===== config.mk =====
export PLATFORM = ihp-sg13g2
export DESIGN_NAME = uart_rx_os
export DESIGN_NICKNAME = d
export VERILOG_FILES = /design/src/rtl/uart_rx_os_pkg.sv /design/src/rtl/uart_os_tick.sv /design/src/rtl/uart_rx_os.sv
export SDC_FILE = /design/constraint.sdc
export NUM_CORES = 1
export LEC_CHECK = 0
export BUFFER_PORTS_ARGS = -buffer_cell sg13g2_buf_2
export CAP_MARGIN = 20
export CORE_AREA = 20 20 121 124
export CTS_CLUSTER_SIZE = 5
export DETAILED_ROUTE_END_ITERATION = 8
export DIE_AREA = 0 0 141 144
export GPL_TIMING_DRIVEN = 0
export SYNTH_ARGS = -nofsm -noshare
export SYNTH_HDL_FRONTEND = slang
export SYNTH_SLANG_ARGS = --single-unit

===== constraint.sdc =====
create_clock -name baud_clk_in -period 3.9 [get_ports baud_clk_in]
set_clock_uncertainty 0.05 [all_clocks]
set_input_delay 0.195 -clock baud_clk_in [delete_from_list [all_inputs] [get_ports baud_clk_in]]
set_output_delay 0.195 -clock baud_clk_in [all_outputs]
set_load 0.01 [all_outputs]

===== src/rtl/uart_rx_os_pkg.sv =====
// Shared types and helpers for the oversampling UART receiver.
// The receiver's optional 8E1 framing is selected with the macro UART_RX_PARITY_EN.
package uart_pkg;

  localparam int DATA_BITS = 8;

  typedef enum logic [2:0] {
    IDLE,
    START,
    DATA,
    PARITY,
    STOP
  } uart_state_e;

  // Clocks per oversample tick; integer truncation is intentional.
  function automatic int uart_div(input int clock, input int baud, input int oversample);
    return clock / (baud * oversample);
  endfunction

endpackage


===== src/rtl/uart_os_tick.sv =====
// Oversample tick divider: counts 0..DIV-1 while enabled and pulses tick on DIV-1.
// The count is frozen while enable is low, and tick is suppressed so nothing advances.
module uart_os_tick #(
  parameter int DIV = 325
) (
  input  logic baud_clk_in,
  input  logic reset,
  input  logic enable,
  output logic tick
);

  localparam int CW = (DIV > 1) ? $clog2(DIV) : 1;
  localparam logic [CW-1:0] LAST = CW'(DIV - 1);

  logic [CW-1:0] cnt_q;
  logic [CW-1:0] cnt_d;

  // Next count: wrap after DIV-1, hold while disabled.
  always_comb begin
    cnt_d = cnt_q;
    if (enable) begin
      cnt_d = (cnt_q == LAST) ? '0 : cnt_q + CW'(1);
    end
  end

  // Counter register with asynchronous reset.
  always_ff @(posedge baud_clk_in or posedge reset) begin
    if (reset) cnt_q <= '0;
    else       cnt_q <= cnt_d;
  end

  assign tick = enable && (cnt_q == LAST);

endmodule


===== src/rtl/uart_rx_os.sv =====
// Oversampling UART receiver, 8N1 by default; 8E1 with a parity_err output when
// UART_RX_PARITY_EN is defined. Bytes leave through a valid/ready handshake; a byte
// completing while the previous one is still unconsumed is dropped and flagged.
module uart_rx_os
  import uart_pkg::*;
#(
  parameter int CLOCK      = 50000000,
  parameter int BAUD       = 9600,
  parameter int OVERSAMPLE = 16
) (
  input  logic                 baud_clk_in,
  input  logic                 reset,
  input  logic                 enable,
  input  logic                 rx,
  output logic [DATA_BITS-1:0] rx_data,
  output logic                 rx_valid,
  input  logic                 rx_ready,
  output logic                 frame_err,
  output logic                 overrun
`ifdef UART_RX_PARITY_EN
  ,
  output logic                 parity_err
`endif
);

  localparam int DIV = uart_div(CLOCK, BAUD, OVERSAMPLE);
  localparam int OSW = $clog2(OVERSAMPLE);
  localparam logic [OSW-1:0] OS_HALF = OSW'(OVERSAMPLE / 2 - 1);
  localparam logic [OSW-1:0] OS_LAST = OSW'(OVERSAMPLE - 1);
  localparam logic [2:0]     BIT_LAST = 3'(DATA_BITS - 1);

  logic                 tick;
  logic                 rx_meta_q;
  logic                 rx_s_q;
  uart_state_e          state_q;
  logic [OSW-1:0]       os_cnt_q;
  logic [2:0]           bit_idx_q;
  logic [DATA_BITS-1:0] shift_q;
  logic [DATA_BITS-1:0] rx_data_q;
  logic                 rx_valid_q;
  logic                 frame_err_q;
  logic                 overrun_q;
  logic                 armed_q;
  logic                 par_bad;
`ifdef UART_RX_PARITY_EN
  logic                 par_q;
  logic                 parity_err_q;
`endif

  uart_os_tick #(.DIV(DIV)) u_tick (
    .baud_clk_in (baud_clk_in),
    .reset       (reset),
    .enable      (enable),
    .tick        (tick)
  );

  // Two-flop synchronizer for the asynchronous line; idles high.
  always_ff @(posedge baud_clk_in or posedge reset) begin
    if (reset) begin
      rx_meta_q <= 1'b1;
      rx_s_q    <= 1'b1;
    end else begin
      rx_meta_q <= rx;
      rx_s_q    <= rx_meta_q;
    end
  end

`ifdef UART_RX_PARITY_EN
  assign par_bad = (^shift_q) ^ par_q;
`else
  assign par_bad = 1'b0;
`endif

  // Frame FSM plus output handshake, all registered.
  always_ff @(posedge baud_clk_in or posedge reset) begin
    if (reset) begin
      state_q      <= IDLE;
      os_cnt_q     <= '0;
      bit_idx_q    <= '0;
      shift_q      <= '0;
      rx_data_q    <= '0;
      rx_valid_q   <= 1'b0;
      frame_err_q  <= 1'b0;
      overrun_q    <= 1'b0;
      armed_q      <= 1'b1;
`ifdef UART_RX_PARITY_EN
      par_q        <= 1'b0;
      parity_err_q <= 1'b0;
`endif
    end else begin
      frame_err_q <= 1'b0;
      overrun_q   <= 1'b0;
`ifdef UART_RX_PARITY_EN
      parity_err_q <= 1'b0;
`endif
      if (rx_valid_q && rx_ready) rx_valid_q <= 1'b0;

      if (!enable) begin
        state_q <= IDLE;
      end else if (tick) begin
        case (state_q)
          IDLE: begin
            // After a framing error the line must be seen high before a new start is accepted.
            if (rx_s_q) begin
              armed_q <= 1'b1;
            end else if (armed_q) begin
              os_cnt_q <= '0;
              state_q  <= START;
            end
          end
          START: begin
            if (os_cnt_q == OS_HALF) begin
              if (!rx_s_q) begin
                os_cnt_q  <= '0;
                bit_idx_q <= '0;
                state_q   <= DATA;
              end else begin
                state_q <= IDLE;
              end
            end else begin
              os_cnt_q <= os_cnt_q + OSW'(1);
            end
          end
          DATA: begin
            os_cnt_q <= os_cnt_q + OSW'(1);
            if (os_cnt_q == OS_LAST) begin
              shift_q   <= {rx_s_q, shift_q[DATA_BITS-1:1]};
              bit_idx_q <= bit_idx_q + 3'd1;
              if (bit_idx_q == BIT_LAST) begin
`ifdef UART_RX_PARITY_EN
                state_q <= PARITY;
`else
                state_q <= STOP;
`endif
              end
            end
          end
`ifdef UART_RX_PARITY_EN
          PARITY: begin
            os_cnt_q <= os_cnt_q + OSW'(1);
            if (os_cnt_q == OS_LAST) begin
              par_q   <= rx_s_q;
              state_q <= STOP;
            end
          end
`endif
          STOP: begin
            os_cnt_q <= os_cnt_q + OSW'(1);
            if (os_cnt_q == OS_LAST) begin
              state_q <= IDLE;
              if (!rx_s_q) begin
                frame_err_q <= 1'b1;
                armed_q     <= 1'b0;
              end else if (par_bad) begin
`ifdef UART_RX_PARITY_EN
                parity_err_q <= 1'b1;
`endif
              end else if (rx_valid_q && !rx_ready) begin
                overrun_q <= 1'b1;
              end else begin
                rx_data_q  <= shift_q;
                rx_valid_q <= 1'b1;
              end
            end
          end
          default: state_q <= IDLE;
        endcase
      end
    end
  end

  assign rx_data   = rx_data_q;
  assign rx_valid  = rx_valid_q;
  assign frame_err = frame_err_q;
  assign overrun   = overrun_q;
`ifdef UART_RX_PARITY_EN
  assign parity_err = parity_err_q;
`endif

endmodule


===== ihp-sg13g2_excerpts/config.mk =====
# From ihp-sg13g2/config.mk (excerpt)
# A value set with ?= is a default, which the design's own settings replace.
export DONT_USE_CELLS += \
sg13g2_lgcp_1 \
sg13g2_sighold \
sg13g2_slgcp_1 \
sg13g2_dfrbp_2
export MIN_ROUTING_LAYER    ?= Metal2
export MAX_ROUTING_LAYER    ?= Metal5

===== ihp-sg13g2_excerpts/tech.lef =====
# From ihp-sg13g2/lef/sg13g2_tech.lef (excerpt)
LAYER Metal2
  TYPE ROUTING ;
  DIRECTION VERTICAL ;
  PITCH 0.48 ;
  WIDTH 0.20 ;
END Metal2
LAYER Metal3
  TYPE ROUTING ;
  DIRECTION HORIZONTAL ;
  PITCH 0.42 ;
  WIDTH 0.20 ;
END Metal3
LAYER Metal4
  TYPE ROUTING ;
  DIRECTION VERTICAL ;
  PITCH 0.48 ;
  WIDTH 0.20 ;
END Metal4
LAYER Metal5
  TYPE ROUTING ;
  DIRECTION HORIZONTAL ;
  PITCH 0.42 ;
  WIDTH 0.20 ;
END Metal5
# From ihp-sg13g2/lef/sg13g2_stdcell.lef (excerpt)
SITE CoreSite
  CLASS CORE ;
  SIZE 0.48 BY 3.78 ;
END CoreSite

===== ihp-sg13g2_excerpts/setRC.tcl =====
# From ihp-sg13g2/setRC.tcl (excerpt)
# kohm/um and pF/um, for estimates until the routed wires are extracted.
set_layer_rc -layer Metal2 -resistance 2.53519E-03 -capacitance 1.69121E-04
set_layer_rc -layer Metal3 -resistance 1.54329E-03 -capacitance 1.82832E-04
set_layer_rc -layer Metal4 -resistance 6.31424E-04 -capacitance 1.66454E-04
set_layer_rc -layer Metal5 -resistance 6.84051E-04 -capacitance 8.57431E-05
set_wire_rc -signal -resistance 2.07259E-03 -capacitance 1.73072E-04
set_wire_rc -clock -resistance 2.48603E-03 -capacitance 1.44812E-04

===== ihp-sg13g2_excerpts/cells.lib =====
/* Parts of the Liberty data used for synthesis and timing (excerpt, values as in the source). It
   holds, for a selection of cell families, the type with the most instances after synthesis of the
   first run. It also covers part of the worst setup path after layout of the first run. Some of
   that path's arcs have their delay table, in full. The other tables are samples, cut to their
   first index points. Everything else is left out. */
/* ihp-sg13g2/lib/sg13g2_stdcell_typ_1p20V_25C.lib */
library (sg13g2_stdcell_typ_1p20V_25C) {
  delay_model : table_lookup;
  capacitive_load_unit (1,pf);
  leakage_power_unit : "1pW";
  time_unit : "1ns";
  voltage_unit : "1V";
  input_threshold_pct_fall : 50;
  input_threshold_pct_rise : 50;
  nom_temperature : 25;
  nom_voltage : 1.2;
  output_threshold_pct_fall : 50;
  output_threshold_pct_rise : 50;
  slew_lower_threshold_pct_fall : 20;
  slew_lower_threshold_pct_rise : 20;
  slew_upper_threshold_pct_fall : 80;
  slew_upper_threshold_pct_rise : 80;
  operating_conditions (sg13g2_stdcell_typ_1p20V_25C) {
    process : 1;
    temperature : 25;
    voltage : 1.2;
  }
  power_lut_template (POWER_7x7ds1) {
    variable_1 : input_transition_time;
    variable_2 : total_output_net_capacitance;
  }
  lu_table_template (TIMING_DELAY_7x7ds1) {
    variable_1 : input_net_transition;
    variable_2 : total_output_net_capacitance;
  }
  power_lut_template (passive_POWER_7x1ds1) {
    variable_1 : input_transition_time;
  }
  cell (sg13g2_dfrbpq_1) {
    area : 48.9888;
    cell_leakage_power : 510.516;
    pin (Q) {
      direction : "output";
      function : "IQ";
    }
    pin (CLK) {
      direction : "input";
      capacitance : 0.00276968;
      internal_power () {
        rise_power (passive_POWER_7x1ds1) {
          index_1 ("0.0186, 0.0966");
          values ( \
            "0.0110468, 0.0106605" \
          );
        }
      }
    }
    pin (D) {
      direction : "input";
      capacitance : 0.00141962;
    }
    pin (RESET_B) {
      direction : "input";
      capacitance : 0.00508666;
    }
    ff (IQ,IQN) {
      clear : "RESET_B'";
      clocked_on : "CLK";
      next_state : "D";
    }
  }
  cell (sg13g2_mux2_1) {
    area : 18.144;
    cell_leakage_power : 246.339;
    pin (X) {
      direction : "output";
      function : "(!S*A0)+(S*A1)";
      internal_power () {
        related_pin : "S";
        rise_power (POWER_7x7ds1) {
          index_1 ("0.0186, 0.0966");
          index_2 ("0.001, 0.0234");
          values ( \
            "0.00907677, 0.00945737", \
            "0.00898543, 0.00934673" \
          );
        }
      }
    }
    pin (A0) {
      direction : "input";
      capacitance : 0.00278055;
    }
    pin (A1) {
      direction : "input";
      capacitance : 0.00288461;
    }
    pin (S) {
      direction : "input";
      capacitance : 0.00505031;
    }
  }
  cell (sg13g2_nand2_1) {
    area : 7.2576;
    cell_leakage_power : 81.2456;
    pin (Y) {
      direction : "output";
      function : "!(A*B)";
    }
    pin (A) {
      direction : "input";
      capacitance : 0.00288593;
    }
    pin (B) {
      direction : "input";
      capacitance : 0.00297812;
    }
  }
  cell (sg13g2_nand2_2) {
    area : 10.8864;
    pin (Y) {
      direction : "output";
      function : "!(A*B)";
      timing () {
        related_pin : "B";
        timing_sense : negative_unate;
        timing_type : combinational;
        cell_fall (TIMING_DELAY_7x7ds1) {
          index_1 ("0.0186, 0.0966, 0.174, 0.3294, 0.6408, 1.263, 2.5074");
          index_2 ("0.001, 0.0468, 0.078, 0.1296, 0.216, 0.36, 0.6");
          values ( \
            "0.0335398, 0.133185, 0.199677, 0.309473, 0.493418, 0.799786, 1.31017", \
            "0.0573555, 0.170153, 0.237361, 0.347459, 0.53152, 0.838136, 1.34871", \
            "0.0707263, 0.201703, 0.271956, 0.383336, 0.567648, 0.874229, 1.38559", \
            "0.0874377, 0.253501, 0.332187, 0.450887, 0.638709, 0.946017, 1.45676", \
            "0.109149, 0.33448, 0.431088, 0.567201, 0.771483, 1.08904, 1.60204", \
            "0.141235, 0.454795, 0.580609, 0.752435, 0.993675, 1.34648, 1.8855", \
            "0.190172, 0.620193, 0.797667, 1.02807, 1.33693, 1.76615, 2.37824" \
          );
        }
      }
    }
    pin (A) {
      direction : "input";
      capacitance : 0.00559162;
    }
    pin (B) {
      direction : "input";
      capacitance : 0.00571313;
    }
  }
  cell (sg13g2_nor2_1) {
    area : 7.2576;
    cell_leakage_power : 82.9235;
    pin (Y) {
      direction : "output";
      function : "!(A+B)";
    }
    pin (A) {
      direction : "input";
      capacitance : 0.00304068;
    }
    pin (B) {
      direction : "input";
      capacitance : 0.00291906;
    }
  }
  cell (sg13g2_o21ai_1) {
    area : 9.072;
    cell_leakage_power : 126.64;
    pin (Y) {
      direction : "output";
      function : "!((A1+A2)*B1)";
      timing () {
        related_pin : "A1";
        timing_sense : negative_unate;
        timing_type : combinational;
        cell_rise (TIMING_DELAY_7x7ds1) {
          index_1 ("0.0186, 0.0966, 0.174, 0.3294, 0.6408, 1.263, 2.5074");
          index_2 ("0.001, 0.0234, 0.039, 0.0648, 0.108, 0.18, 0.3");
          values ( \
            "0.0668415, 0.223627, 0.330984, 0.508018, 0.804765, 1.29807, 2.12143", \
            "0.0953483, 0.256032, 0.363672, 0.540956, 0.837477, 1.33134, 2.15476", \
            "0.113884, 0.283765, 0.391799, 0.569293, 0.86581, 1.36012, 2.18272", \
            "0.14018, 0.334521, 0.447091, 0.626565, 0.923634, 1.41808, 2.24234", \
            "0.177062, 0.419033, 0.545726, 0.737104, 1.04045, 1.5361, 2.35958", \
            "0.230108, 0.545586, 0.69841, 0.92049, 1.25197, 1.76604, 2.59242", \
            "0.311662, 0.729801, 0.929623, 1.20332, 1.59581, 2.17108, 3.04503" \
          );
        }
      }
    }
    pin (A1) {
      direction : "input";
      capacitance : 0.00337155;
    }
    pin (A2) {
      direction : "input";
      capacitance : 0.0033406;
    }
    pin (B1) {
      direction : "input";
      capacitance : 0.00320963;
    }
  }
  cell (sg13g2_or3_1) {
    area : 12.7008;
    pin (X) {
      direction : "output";
      function : "(A+B+C)";
      timing () {
        related_pin : "B";
        timing_sense : positive_unate;
        timing_type : combinational;
        cell_fall (TIMING_DELAY_7x7ds1) {
          index_1 ("0.0186, 0.0966, 0.174, 0.3294, 0.6408, 1.263, 2.5074");
          index_2 ("0.001, 0.0234, 0.039, 0.0648, 0.108, 0.18, 0.3");
          values ( \
            "0.128107, 0.203094, 0.240933, 0.300179, 0.396809, 0.556906, 0.823261", \
            "0.156272, 0.231527, 0.269774, 0.328907, 0.425563, 0.585704, 0.852069", \
            "0.177169, 0.254006, 0.292505, 0.351961, 0.448708, 0.608977, 0.87564", \
            "0.209146, 0.28931, 0.328312, 0.388304, 0.485781, 0.645965, 0.91237", \
            "0.253286, 0.340232, 0.380473, 0.440705, 0.538595, 0.699444, 0.966367", \
            "0.31122, 0.411361, 0.453286, 0.516435, 0.613602, 0.774322, 1.04102", \
            "0.38955, 0.50993, 0.557556, 0.623937, 0.725409, 0.886033, 1.15326" \
          );
        }
      }
    }
    pin (A) {
      direction : "input";
      capacitance : 0.00259423;
    }
    pin (B) {
      direction : "input";
      capacitance : 0.00252763;
    }
    pin (C) {
      direction : "input";
      capacitance : 0.00240308;
    }
  }
}

* Word level (Yosys, flattened, before mapping)
Cells that the tools add are included.
** Storage, ports and cells
- Flip-flop bits (word level) :: 41
- Bits of input ports :: 5
- Output and inout port bits :: 11
- Word-level logic and storage cells :: 96
** Operators by class
- Add/subtract/negate cells :: 3
- Equality and inequality tests :: 23
- Muxes and demuxes :: 42
- Bitwise logic cells :: 1
- Reduce and logical (&&, ||, !) cells :: 15
** Operators by type and width (count)
- two-way mux 3 bit :: 11
- AND reduction 6 bit :: 4
- two-way mux 1 bit :: 21
- inequality test 3 bit, second input constant :: 7
- two-way mux 4 bit :: 4
- inequality test 2 bit, second input constant :: 8
- one-hot mux 3 bit (4 select lines) :: 1
- one-hot mux 4 bit (3 select lines) :: 1
- adder 9 x 1 -> 9 bit, second input constant :: 1
- == test 9 bit, second input constant :: 1
- two-way mux 9 bit :: 1
- AND reduction 7 bit :: 1
- == test 3 bit, second input constant :: 2
- one-hot mux 3 bit (2 select lines) :: 1
- adder 4 x 1 -> 4 bit, second input constant :: 1
- == test 4 x 3 -> 1 bit, second input constant :: 1
- == test 4 bit, second input constant :: 1
- AND reduction 4 bit :: 1
- nonzero test 2 bit :: 2
- adder 3 x 1 -> 3 bit, second input constant :: 1
- == test 3 x 1 -> 1 bit, second input constant :: 1
- == test 3 x 2 -> 1 bit, second input constant :: 1
- logical AND 1 bit :: 3
- logical NOT 3 bit :: 1
- other kinds (7) :: 7

* Longest topological paths before layout
Gate-level depths: netlist of the first run.
- Depth after elaboration :: 8
- Gate-level depth with buffers :: 7
- Gate-level depth less buffers :: 6

* By module
A second synthesis of the first run with hierarchy kept.
** Unflattened totals
- Cells, all modules :: 187
- Area total of the unflattened synthesis :: 3583.4 um^2
** Modules (own cells, without submodules)
- uart_rx_os :: instances 1, cells an instance 148, area each 2796.0 um^2, seq. area each 1567.6 um^2
- uart_os_tick :: instances 1, cells an instance 39, area each 787.4 um^2, seq. area each 440.9 um^2

* Worst setup path before layout of the first run
OpenSTA, ideal clock, no wires.
- Kind :: register to register
- From :: register u_tick.cnt_q[4]
- To :: register bit_idx_q[2]
- Setup time :: 0.128 ns
- Data arrival time :: 1.051 ns
- Required time :: 3.722 ns
- Setup slack :: 2.671 ns
- Cell stages (with the launch flop) :: 7
- Path buffers :: 0
- Clock period less this slack :: 1.229 ns
- Path through :: dfrbpq_1 or2_1 nor4_2 nand2_2 or4_1 or2_1 o21ai_1
** On the way
- Longest elaborated chain between the ends :: 3
** RTL lines
- from (decl) :: RTL line uart_os_tick.sv:15 : logic [CW-1:0] cnt_q;
- from (signal assigned) :: RTL line uart_os_tick.sv:29 : else cnt_q <= cnt_d;
- == test 9 bit :: RTL line uart_os_tick.sv:32 : assign tick = enable && (cnt_q == LAST);
- logical AND 1 bit :: RTL line uart_os_tick.sv:32
- AND reduction 6 bit (no source line)
- to (signal assigned) :: RTL line uart_rx_os.sv:128 : bit_idx_q <= bit_idx_q + 3'd1;
- to (decl) :: RTL line uart_rx_os.sv:37 : logic [2:0] bit_idx_q;
No other way between the ends.
A chain may end at the register's enable or synchronous reset.

* Final worst setup path of the first run
- From :: register u_tick.cnt_q[0]
- To :: register bit_idx_q[1]
Same word-level chain as after synthesis.

* Use of the excerpt's cells after synthesis of the first run
** Instances and area
- dfrbpq_1 :: count 41, area 2008.5 um^2
- mux2_1 :: count 17, area 308.4 um^2
- o21ai_1 :: count 16, area 145.2 um^2
- nand2_1 :: count 16, area 116.1 um^2
- nor2_1 :: count 14, area 101.6 um^2
- nand2_2 :: count 2, area 21.8 um^2
- or3_1 :: count 1, area 12.7 um^2
- types not in the excerpt (22) :: count 71, area 736.6 um^2
- total :: count 178, area 3451.0 um^2

* Worst setup path after layout of the first run, arc by arc
With extracted wires. A load is pins plus wire; the timer also models wire resistance, so a delay can differ from the table's value at that load.
** Start of the path
- Kind :: register to register
- Clock arrival at the launching flip-flop :: 0.2239 ns
** Arc by arc
- dfrbpq_1 :: pins CLK->Q, edge in and out rise->fall, input wire delay 0.0000 ns, input transition 0.0418 ns, fanout 5, load 0.0239 pF, arc delay 0.2212 ns, arrival at the output 0.4451 ns
- or3_1 :: pins B->X, edge in and out fall->fall, input wire delay 0.0001 ns, input transition 0.0790 ns, fanout 1, load 0.0082 pF, arc delay 0.1739 ns, arrival at the output 0.6191 ns
- nor4_2 :: pins D->Y, edge in and out fall->rise, input wire delay 0.0001 ns, input transition 0.0484 ns, fanout 4, load 0.0209 pF, arc delay 0.1924 ns, arrival at the output 0.8116 ns
- nand2_2 :: pins B->Y, edge in and out rise->fall, input wire delay 0.0002 ns, input transition 0.2272 ns, fanout 6, load 0.0362 pF, arc delay 0.1859 ns, arrival at the output 0.9978 ns
- or4_1 :: pins C->X, edge in and out fall->fall, input wire delay 0.0006 ns, input transition 0.1448 ns, fanout 4, load 0.0160 pF, arc delay 0.2637 ns, arrival at the output 1.2620 ns
- or2_1 :: pins B->X, edge in and out fall->fall, input wire delay 0.0001 ns, input transition 0.0851 ns, fanout 3, load 0.0138 pF, arc delay 0.1507 ns, arrival at the output 1.4128 ns
- o21ai_1 :: pins A1->Y, edge in and out fall->rise, input wire delay 0.0001 ns, input transition 0.0594 ns, fanout 1, load 0.0017 pF, arc delay 0.0868 ns, arrival at the output 1.4997 ns
** At the end point
- Data arrival time :: 1.4997 ns
- Required time :: 3.9514 ns
- Setup slack :: 2.4517 ns

==> metrics.md, run 1 <==
| Metric | Value |
|---|---|
| Crit Path Class | reg2reg |
| Setup slack, reg-to-reg | 2.45 ns |
| Buf/Inv on CP | 0 |
| Syn Area/Cell | roughly 19 um2 |
| Total track usage | 3.56% |
| Initial Util | between 30% and 40% |
| Number of inserted diodes | 0 |
| Core Region | 9910 um2 |
| Max clock buf depth | 2 |
| Max-cap violations | 0 |
| First-pass GRT wire length | just over 8 mm |
| Antenna-violating nets left | 0 |
| Num CTS Buffers | 9 |
| Relative slew slack | between 80% and 90% |
| Power per standard cell area | 231 nW/um2 |
| Setup crit start kind | flip-flop |
| Post-detail-place hpwl | about 3.7 mm |
| Final Hold Fails | 0 |
| Tap Cells | 0 |
| Slowest-stage cell, CP | or4_1 |
| Clock slew at reported path FFs | 0.04 ns |
| Fin nets | ~220 |
| Drt drc | 0 |
| Synth Register Bits | 41 |
| Synth unique cells | 29 |
| Critical path required time | around 4.0 ns |
| Status | finished clean |
| CTS Root Cell | buf_4 |
| DR vias/cell | a little over 6 |
| Post-Syn Nets | 183 |
| Slew Limit Fails | 0 |
| Slew @ Worst Pin | around 0.29 ns |
| Setup Viol. Count Final | 0 |
| TritonCTS clock tree | built |
| Later-pin clock latency in the skew report | approximately 0.23 ns |
| Share of cells above drive strength 1 | approximately 14% |
| I/O Pins | 16 |
| Hold Path Class | in2reg |
| Data arrival, critical path | roughly 1.5 ns |
| First DRT Iteration DRCs | between 70 and 80 |
| Remaining Overflow, GRT | 0 |
| Vias in the first global route | roughly 1.4k |
| Num rows | 26 |
| Post-Route WL | around 5.0 mm |
| Fmax | around 0.7 GHz |
| Sink Count | between 40 and 50 |
| Max-fanout violation count | 0 |
| Area growth, synth to finish | 10.9% |
| Critical Path End Type | flip-flop |
| Fin Setup TNS | 0 ns |
| Final period utilization | between 30% and 40% |
| Post-CTS Resized | 0 |
| Mapped Area | about 3500 um2 |
| Die extent in y | around 140 um |
| I/O Buffers | 14 |
| Die area | just over 20000 um2 |
| Fillers | 600 |
| Worst VDD drop | about 1.7 mV |
| Wire length per cell | about 23 um |
| Static Leak | between 300 and 400 nW |
| CP top delay family | simple AND/OR/NAND/NOR gates |
| GPL Wtd Cong | between 0.4 and 0.5 |
| Largest net degree at the start of global routing | 9 |
| H-tree depth | 3 |
| Die X | roughly 140 um |
| Critical Path Max Stage Delay | 0.26 ns |
| Sequential area share after synthesis | approximately three fifths |
| Ys Warns | 1 |
| Cells after Synth | between 150 and 200 |
| RSZ-0062 raised after global routing | false |
| Crit Path Max Fanout | 6 |
| Min Tclk post-route | approximately 1.4 ns |
| Vias | around 1.4k |
| Initial antenna violation count | 0 |
| Final hold slack | 0.0905 ns |
| Cells along the critical path | or3_1, nor4_2, nand2_2, or4_1, or2_1, o21ai_1 |
| Initial DRT Pass Iterations | 4 |
-- area by class of cell --
| type | count | area [um2] | share of cell area (%) |
|---|---|---|---|
| inverter | 7 | 38.1 | 0.995 |
| multi-input combinational | 127 | 1360 | 35.6 |
| clock inverter | 7 | 38.1 | 0.995 |
| timing repair buffer | 24 | 209 | 5.45 |
| sequential | 41 | 2010 | 52.5 |
| clock buffer | 9 | 131 | 3.41 |
| buffer | 3 | 41.7 | 1.09 |
-- sequential cells by signal, indices dropped and copies added, names as in the netlist, 3 cells and up --
name / flops
os_cnt_q: 4
bit_idx_q: 3
shift_q: 8
state_q: 3
rx_data: 8
u_tick.cnt_q: 9
-- cells in the mapped netlist --
master    number  area share, %
xnor2_1        5            2.1
nand2b_1       3           0.79
nor4_1         2           0.63
nand3_1        6            1.6
nor4_2         1           0.63
or3_1          1           0.37
nor3_1         4            1.1
nand4_1        6            1.9
a22oi_1        1           0.31
xor2_1         3            1.3
buf_8          1           0.68
or4_1          1           0.42
nand2_1       16            3.4
nor2_2         1           0.32
nor2b_1        4            1.1
dfrbpq_1      41             58
and2_1         7            1.8
nand2_2        2           0.63
or2_1          5            1.3
mux2_1        17            8.9
a21oi_1        6            1.6
buf_2          2           0.53
nor2_1        14            2.9
a21o_1         1           0.37
and3_1         1           0.37
inv_1          7            1.1
nand3b_1       3            1.1
nand2b_2       1           0.42
o21ai_1       16            4.2
-- logic make-up (layout without fill, tap and decap cells) --
family / Yosys count / in the layout / share of synthesized area, %
multiplexers: 17 / 17 / 8.94
AO/OA/AOI/OAI: 24 / 24 / 6.47
AND/OR/NAND/NOR: 78 / 78 / 20.7
buffers and inverters: 10 / 50 / 2.31
flip-flops: 41 / 41 / 58.2
XOR/XNOR: 8 / 8 / 3.36
-- per-layer routing --
metal   track usage (%)  part of all wire (%)  vias up  wire (um)
Metal5                0                     0        -          0
Metal4                0                   1.3        0         65
Metal3             5.93                    47       19       2350
Metal2             8.57                    52      611       2610
Metal1                -                     -      723          -
-- cell usage in the layout, fill, tap and decap left out, types with 4 or more instances in the layout --
cell	synthesis	final
o21ai_1	16	16
buf_2	2	16
nor2_1	14	14
nand3_1	6	6
a21oi_1	6	6
buf_4	0	9
inv_1	7	14
nor2b_1	4	4
nand2_1	16	16
xnor2_1	5	5
mux2_1	17	17
and2_1	7	7
or2_1	5	5
buf_1	0	9
nor3_1	4	4
dfrbpq_1	41	41
nand4_1	6	6
-- tightest hold or removal path, stage by stage --
cell and delay [ns]:
buf_8 0.06, nand3_1 0.03, o21ai_1 0.05
-- worst paths after layout --
| check | endpoint | startpoint | cells past startpoint |
|---|---|---|---|
| worst min register to register | rx_s_q$_DFF_PP1_ | rx_meta_q$_DFF_PP1_ | 0 |
| worst min-delay path | state_q[2]$_DFFE_PP0P_ | enable | 3 |
| max in group asynchronous | rx_data[2]$_DFFE_PP0P_ | reset | 5 |
| min in group asynchronous | u_tick.cnt_q[7]$_DFFE_PP0P_ | reset | 2 |
| worst max register to register | bit_idx_q[1]$_DFFE_PP0P_ | u_tick.cnt_q[0]$_DFFE_PP0P_ | 6 |
| worst max-delay path | bit_idx_q[1]$_DFFE_PP0P_ | u_tick.cnt_q[0]$_DFFE_PP0P_ | 6 |
-- power breakdown --
| part | switching, mW | total, mW | internal, mW |
|---|---|---|---|
| registers | 0.0250 | 0.639 | 0.614 |
| clock network | 0.0974 | 0.188 | 0.0901 |
| logic | 0.0248 | 0.0561 | 0.0313 |
| total | 0.147 | 0.883 | 0.736 |
-- per-stage QoR --
| step | std cells | total power, mW | setup slack, ns | util [%] | cell area, um2 |
|---|---|---|---|---|---|
| 4_1_cts | 217 | 0.889 | 2.45 | 38.5 | 3810 |
| 3_3_place_gp | 192 | 0.698 | 2.38 | 36.1 | 3580 |
| 2_1_floorplan | 178 | 0.686 | 2.67 | - | 3450 |
| 3_5_place_dp | 201 | 0.702 | 2.43 | 36.8 | 3640 |
| 5_1_grt | 218 | 0.912 | 2.38 | 38.6 | 3830 |
| 6_report | 218 | 0.883 | 2.45 | 38.6 | 3830 |
-- timing repair --
item                                   in CTS  in global routing
endpoints found under the hold margin       0                  1
hold buffers                                0                  1
setup buffers                               0                  0
Power figures use the tool's default switching activity.
==> inputs of run 2 (changes only) <==
- ABC_AREA: not set -> 1
- CORE_AREA: 20 20 121 124 -> 20 20 124 127
- DIE_AREA: 0 0 141 144 -> 0 0 144 147
- clock period: 3.9 -> 1.35 ns (I/O delays scaled with it)
==> metrics.md, run 2 <==
| Metric | Value |
|---|---|
| Status | finished clean |
| Vias | between 1.5k and 2k |
| Min Tclk post-route | around 1.3 ns |
| Post-Route WL | 6.04 mm |
| Post-synth top area share | between 50% and 60% |
| Ys Warns | 1 |
| Sequential area share after synthesis | ~55% |
| Vias in the first global route | 1643 |
| Number of inserted diodes | 0 |
| Crit Path Class | reg2reg |
| Slew @ Worst Pin | 0.401 ns |
| Top-count cell post-synth | nand2_1 |
| Final Hold Fails | 0 |
| Fin util | between 40% and 50% |
| Cells along the critical path | nor3_1, nand2_1, nand2_1, nor2_2, nand3_1, buf_1, nand3_1, nand2_1 |
| Post-Syn Nets | approximately 240 |
| Cell mode on critical path | nand2_1 |
| Total track usage | approximately 4% |
| Largest register FFs | 9 |
| Mapped Area | 3660 um2 |
| Commonest non-fill, non-tap cells in the layout | nand2_1, inv_1, dfrbpq_1, buf_1 |
| Final period utilization | 95.9% |
| Synth Register Bits | 41 |
| Die extent in y | 147 um |
| Core Region | ~11000 um2 |
| CTS Root Cell | buf_4 |
| Syn Area/Cell | about 16 um2 |
| TritonCTS clock tree | built |
| Commonest register cell after synthesis | dfrbpq_1 |
| I/O Buffers | 14 |
| Slew Limit Fails | 0 |
| Initial DRT Pass Iterations | 4 |
| Later-pin clock latency in the skew report | 0.22 ns |
| Biggest register | u_tick.cnt_q |
| Post-detail-place hpwl | approximately 4.2 mm |
| Fin nets | about 290 |
| Antenna-violating nets left | 0 |
| Worst VDD drop | 5.08 mV |
| Crit Path Max Fanout | 6 |
| Critical Path Max Stage Delay | ~0.36 ns |
| First-pass GRT wire length | roughly 9.6 mm |
| Hold Path Class | in2reg |
| Fin Setup TNS | 0 ns |
| GPL Wtd Cong | 0.471 |
| I/O Pins | 16 |
| Num rows | 27 |
| Relative slew slack | 84.0% |
| Die X | between 100 and 150 um |
| Num CTS Buffers | 9 |
| Largest net degree at the start of global routing | 9 |
| Static Leak | just over 400 nW |
| Power per standard cell area | 608 nW/um2 |
| Cells after Synth | ~230 |
| Initial Util | between 30% and 40% |
| Area growth, synth to finish | 16.6% |
| Max-cap violations | 0 |
| Drt drc | 0 |
| Final hold slack | 0.0255 ns |
| Most common cell after layout, fill and taps aside | nand2_1 |
| Max clock buf depth | 2 |
| Max-fanout violation count | 0 |
| Fmax | ~0.77 GHz |
| Setup crit start kind | flip-flop |
| Remaining Overflow, GRT | 0 |
| Sink Count | 41 |
| Synth unique cells | 24 |
| Data arrival, critical path | 1.35 ns |
| Critical path required time | 1.41 ns |
| Main area contributors after synthesis | dfrbpq_1, nand2_1, nand3_1 |
| Tap Cells | 0 |
| Critical Path End Type | flip-flop |
| Initial antenna violation count | 0 |
| DR vias/cell | 5.53 |
| Slowest-stage cell, CP | nor3_1 |
| Clock slew at reported path FFs | roughly 0.040 ns |
| DP Area | 3860 um2 |
| Wire length per cell | around 21 um |
| Cell taking the most area after synthesis | dfrbpq_1 |
| Post-route cell area | around 4300 um2 |
| Die area | roughly 21000 um2 |
| Setup Viol. Count Final | 0 |
| H-tree depth | 3 |
| Top cells by count, synth | nand2_1, dfrbpq_1, inv_1 |
| First DRT Iteration DRCs | 67 |
| Total power | roughly 2.6 mW |
| Share of cells above drive strength 1 | 20.7% |
run 2: cell types whose count changed in the layout (fill, tap and decap cells not counted), moves of 7 or more:
cell / delta
nand2_1: +34
inv_1: +19
mux2_1: -17
buf_1: +16
nand3_1: +12
nor3_1: +10
dfrbpq_1: -9
dfrbpq_2: +9
and2_1: -7
run 2: final timing paths:
path,start,end,slack [ns],depth (start not counted)
max in group asynchronous,reset,rx_data[3]$_DFFE_PP0P_,0.52,5
worst min register to register,rx_meta_q$_DFF_PP1_,rx_s_q$_DFF_PP1_,0.15,0
worst max-delay path,state_q[0]$_DFFE_PP0P_,state_q[0]$_DFFE_PP0P_,0.06,8
worst min-delay path,rx_ready,overrun$_DFF_PP0_,0.03,3
min in group asynchronous,reset,shift_q[6]$_DFFE_PP0P_,0.20,3
worst max register to register,state_q[0]$_DFFE_PP0P_,state_q[0]$_DFFE_PP0P_,0.06,8
run 2: cell type report:
cell class	instances	area, um2
buffer	5	87.1
clock buffer	9	131
clock inverter	7	38.1
fill	667	6320
inverter	30	174
multi-input combinational	157	1400
sequential	41	2020
timing repair buffer	45	406
run 2: metal layers:
layer   up-vias  part of all wire [%]  routed length (um)  GRT usage, %
Metal5        -                  0.15                   9             0
Metal4        2                   2.4                 144             0
Metal3       29                    40                2440          5.79
Metal2      702                    57                3440          11.0
Metal1      893                     -                   -             -
run 2: worst max-delay path, delay by kind of cell, from the launching register on:
kind	cells	cell delay (ns)
AND/OR/NAND/NOR	7	0.80
buffers and inverters	1	0.10
flip-flops	1	0.23
run 2: power breakdown:
part | internal, mW | switching (mW)
clock network | 0.260 | 0.278
registers | 1.76 | 0.0621
logic | 0.0950 | 0.133
run 2: stage by stage:
stage / setup WS (ns) / instances
final: 0.0553 / 294
after global routing: -0.0160 / 294
after CTS: 0.00147 / 290
after detailed placement: -0.193 / 257
after global placement: -0.0422 / 247
after floorplan: 0.262 / 233
run 2: cell families after synthesis:
| family | after synthesis | share of synthesized area [%] |
|---|---|---|
| AO/OA/AOI/OAI | 24 | 6.05 |
| AND/OR/NAND/NOR | 127 | 29.6 |
| flip-flops | 41 | 54.9 |
| XOR/XNOR | 6 | 2.38 |
| buffers and inverters | 35 | 7.05 |
run 2: repair_timing:
action,CTS,global route
setup buffers,15,8
resized for setup,7,17
pin swaps,3,7
hold endpoints to repair,2,0
hold buffers,2,0
endpoints found under the setup margin,15,24
==> inputs of run 3 (changes only) <==
- GPL_TIMING_DRIVEN: 0 -> not set
==> metrics.md, run 3 (synthesis results as in run 2) <==
| Metric | Value |
|---|---|
| Status | finished clean |
| I/O Buffers | 15 |
| TritonCTS clock tree | built |
| Antenna-violating nets left | 0 |
| Crit Path Class | reg2reg |
| Initial Util | between 30 and 40% |
| Most common cell after layout, fill and taps aside | nand2_1 |
| Crit Path Max Fanout | 5 |
| Place WS | between 0.1 and 0.15 ns |
| Slew Limit Fails | 0 |
| GRT Metal2 Usage | about a tenth |
| Final setup margin | about 0.14 ns |
| Max-cap violations | 0 |
| Post-detail-place hpwl | ~4.2 mm |
| DR vias/cell | ~5.4 |
| Num rows | 27 |
| Metal3 Track Usage GR | roughly 6% |
| Wire length per cell | roughly 19 um |
| H-tree depth | 3 |
| Tap Cells | 0 |
| Biggest register | u_tick.cnt_q |
| Psw | approximately 0.47 mW |
| Drt drc | 0 |
| Later-pin clock latency in the skew report | 0.23 ns |
| Largest net degree at the start of global routing | 9 |
| Setup slack, reg-to-reg | ~0.14 ns |
| Fmax | around 0.83 GHz |
| CTS Root Cell | buf_4 |
| RSZ-0062 raised after global routing | false |
| Die X | about 140 um |
| Max clock buf depth | 2 |
| Initial DRT Pass Iterations | 4 |
| Clock share of power | a little over a fifth |
| GPL Wtd Cong | 0.472 |
| Sink Count | 41 |
| Final Hold Fails | 0 |
| Die area | ~21000 um2 |
| Fin Setup TNS | 0 ns |
| Area growth, synth to finish | 10.7% |
| Worst VDD drop | ~5.3 mV |
| Comb pwr share | roughly 8.5% |
| Power per standard cell area | 636 nW/um2 |
| Initial antenna violation count | 0 |
| First-pass GRT wire length | 8.95 mm |
| Slew @ Worst Pin | between 0.2 and 0.25 ns |
| Largest register FFs | 9 |
| Sw frac | approximately 18% |
| Critical path required time | about 1.4 ns |
| Fin nets | about 280 |
| Vias in the first global route | around 1.6k |
| Remaining Overflow, GRT | 0 |
| Critical Path End Type | flip-flop |
| Core Region | around 11000 um2 |
| Total track usage | about 3.7% |
| Min Tclk post-route | between 1 and 1.5 ns |
| Sequential Power Share | 70.5% |
| I/O Pins | 16 |
| Hold Path Class | in2reg |
| Commonest non-fill, non-tap cells in the layout | nand2_1, dfrbpq_1, inv_1, buf_1, nor2_1 |
| Relative slew slack | roughly nine tenths |
| Static Leak | about 420 nW |
| Int Pwr | around 2.1 mW |
| Global-route layer with the greatest usage | Metal2 |
| Setup crit start kind | flip-flop |
| Final period utilization | about nine tenths |
| Vias | between 1.5k and 2k |
| Setup Viol. Count Final | 0 |
| Die extent in y | 147 um |
| GR Metal4 Demand/Resource | 0% |
| Max-fanout violation count | 0 |
| Number of inserted diodes | 0 |
| First DRT Iteration DRCs | 37 |
| Clock slew at reported path FFs | 0.05 ns |
| Share of cells above drive strength 1 | between 10% and 20% |
| Data arrival, critical path | about 1.3 ns |
| Post-Route WL | between 5 and 6 mm |
| Num CTS Buffers | 9 |
==> run 3: cell count changes in the layout (fill, tap and decap cells not counted), sizes merged <==
cell | previous run | this run
buf | 57 | 45
dlygate4sd3 | 2 | 1
==> run 3: worst paths after layout <==
path | startpoint | end | cells after the start
worst max register to register | os_cnt_q[0]$_DFFE_PP0P_ | state_q[1]$_DFFE_PP0P_ | 9
max in group asynchronous | reset | state_q[0]$_DFFE_PP0P_ | 3
worst min-delay path | rx_ready | overrun$_DFF_PP0_ | 3
worst max-delay path | os_cnt_q[0]$_DFFE_PP0P_ | state_q[1]$_DFFE_PP0P_ | 9
worst min register to register | rx_meta_q$_DFF_PP1_ | rx_s_q$_DFF_PP1_ | 0
min in group asynchronous | reset | u_tick.cnt_q[6]$_DFFE_PP0P_ | 2
==> run 3: routing by layer <==
layer / part of all wire [%] / routed length [um]
Metal2: 56 / 3050
Metal3: 43 / 2310
Metal4: 0.94 / 51
Metal5: 0 / 0
==> run 3: power by group through the flow <==
stage          sequential [mW]  combinational [mW]  clock, mW
2_1_floorplan             1.82               0.169          0
5_1_grt                   1.83               0.252      0.607
3_5_place_dp              1.84               0.217          0
4_1_cts                   1.82               0.219      0.563
3_3_place_gp              1.84               0.210          0
6_report                  1.82               0.219      0.541
==> run 3: worst max-delay path, stage by stage (launching register included) <==
cell and delay (ns):
dfrbpq_1 0.24, nand2_2 0.09, nor3_2 0.09, buf_1 0.14, nor2b_1 0.07, nor2_1 0.08
nand3_1 0.14, buf_1 0.11, nand3_1 0.04, nand2_1 0.05
==> run 3: final cells by class <==
| cell class | instances | area (um2) |
|---|---|---|
| Fill cell | 695 | 6530 |
| Sequential cell | 41 | 2010 |
| Clock inverter | 7 | 38.1 |
| Multi-Input combinational cell | 157 | 1390 |
| Timing Repair Buffer | 37 | 305 |
| Clock buffer | 9 | 131 |
| Inverter | 30 | 172 |
==> run 3: per-stage QoR <==
stage	util (%)	hold WS, ns	instance area (um2)	total power [mW]	std cells
after floorplan	-	0.0683	3660	1.99	233
after CTS	38.0	0.0191	4020	2.60	278
final	38.3	0.0282	4050	2.58	281
after global routing	38.3	0.0179	4050	2.68	281
after global placement	36.3	0.128	3840	2.05	261
after detailed placement	36.3	0.127	3840	2.05	261
==> run 3: repair_timing <==
item,in CTS,in global routing
setup endpoints to repair,0,7
setup buffers,0,3
gates resized for setup,0,1
hold buffers,1,0
endpoints found under the hold margin,1,0
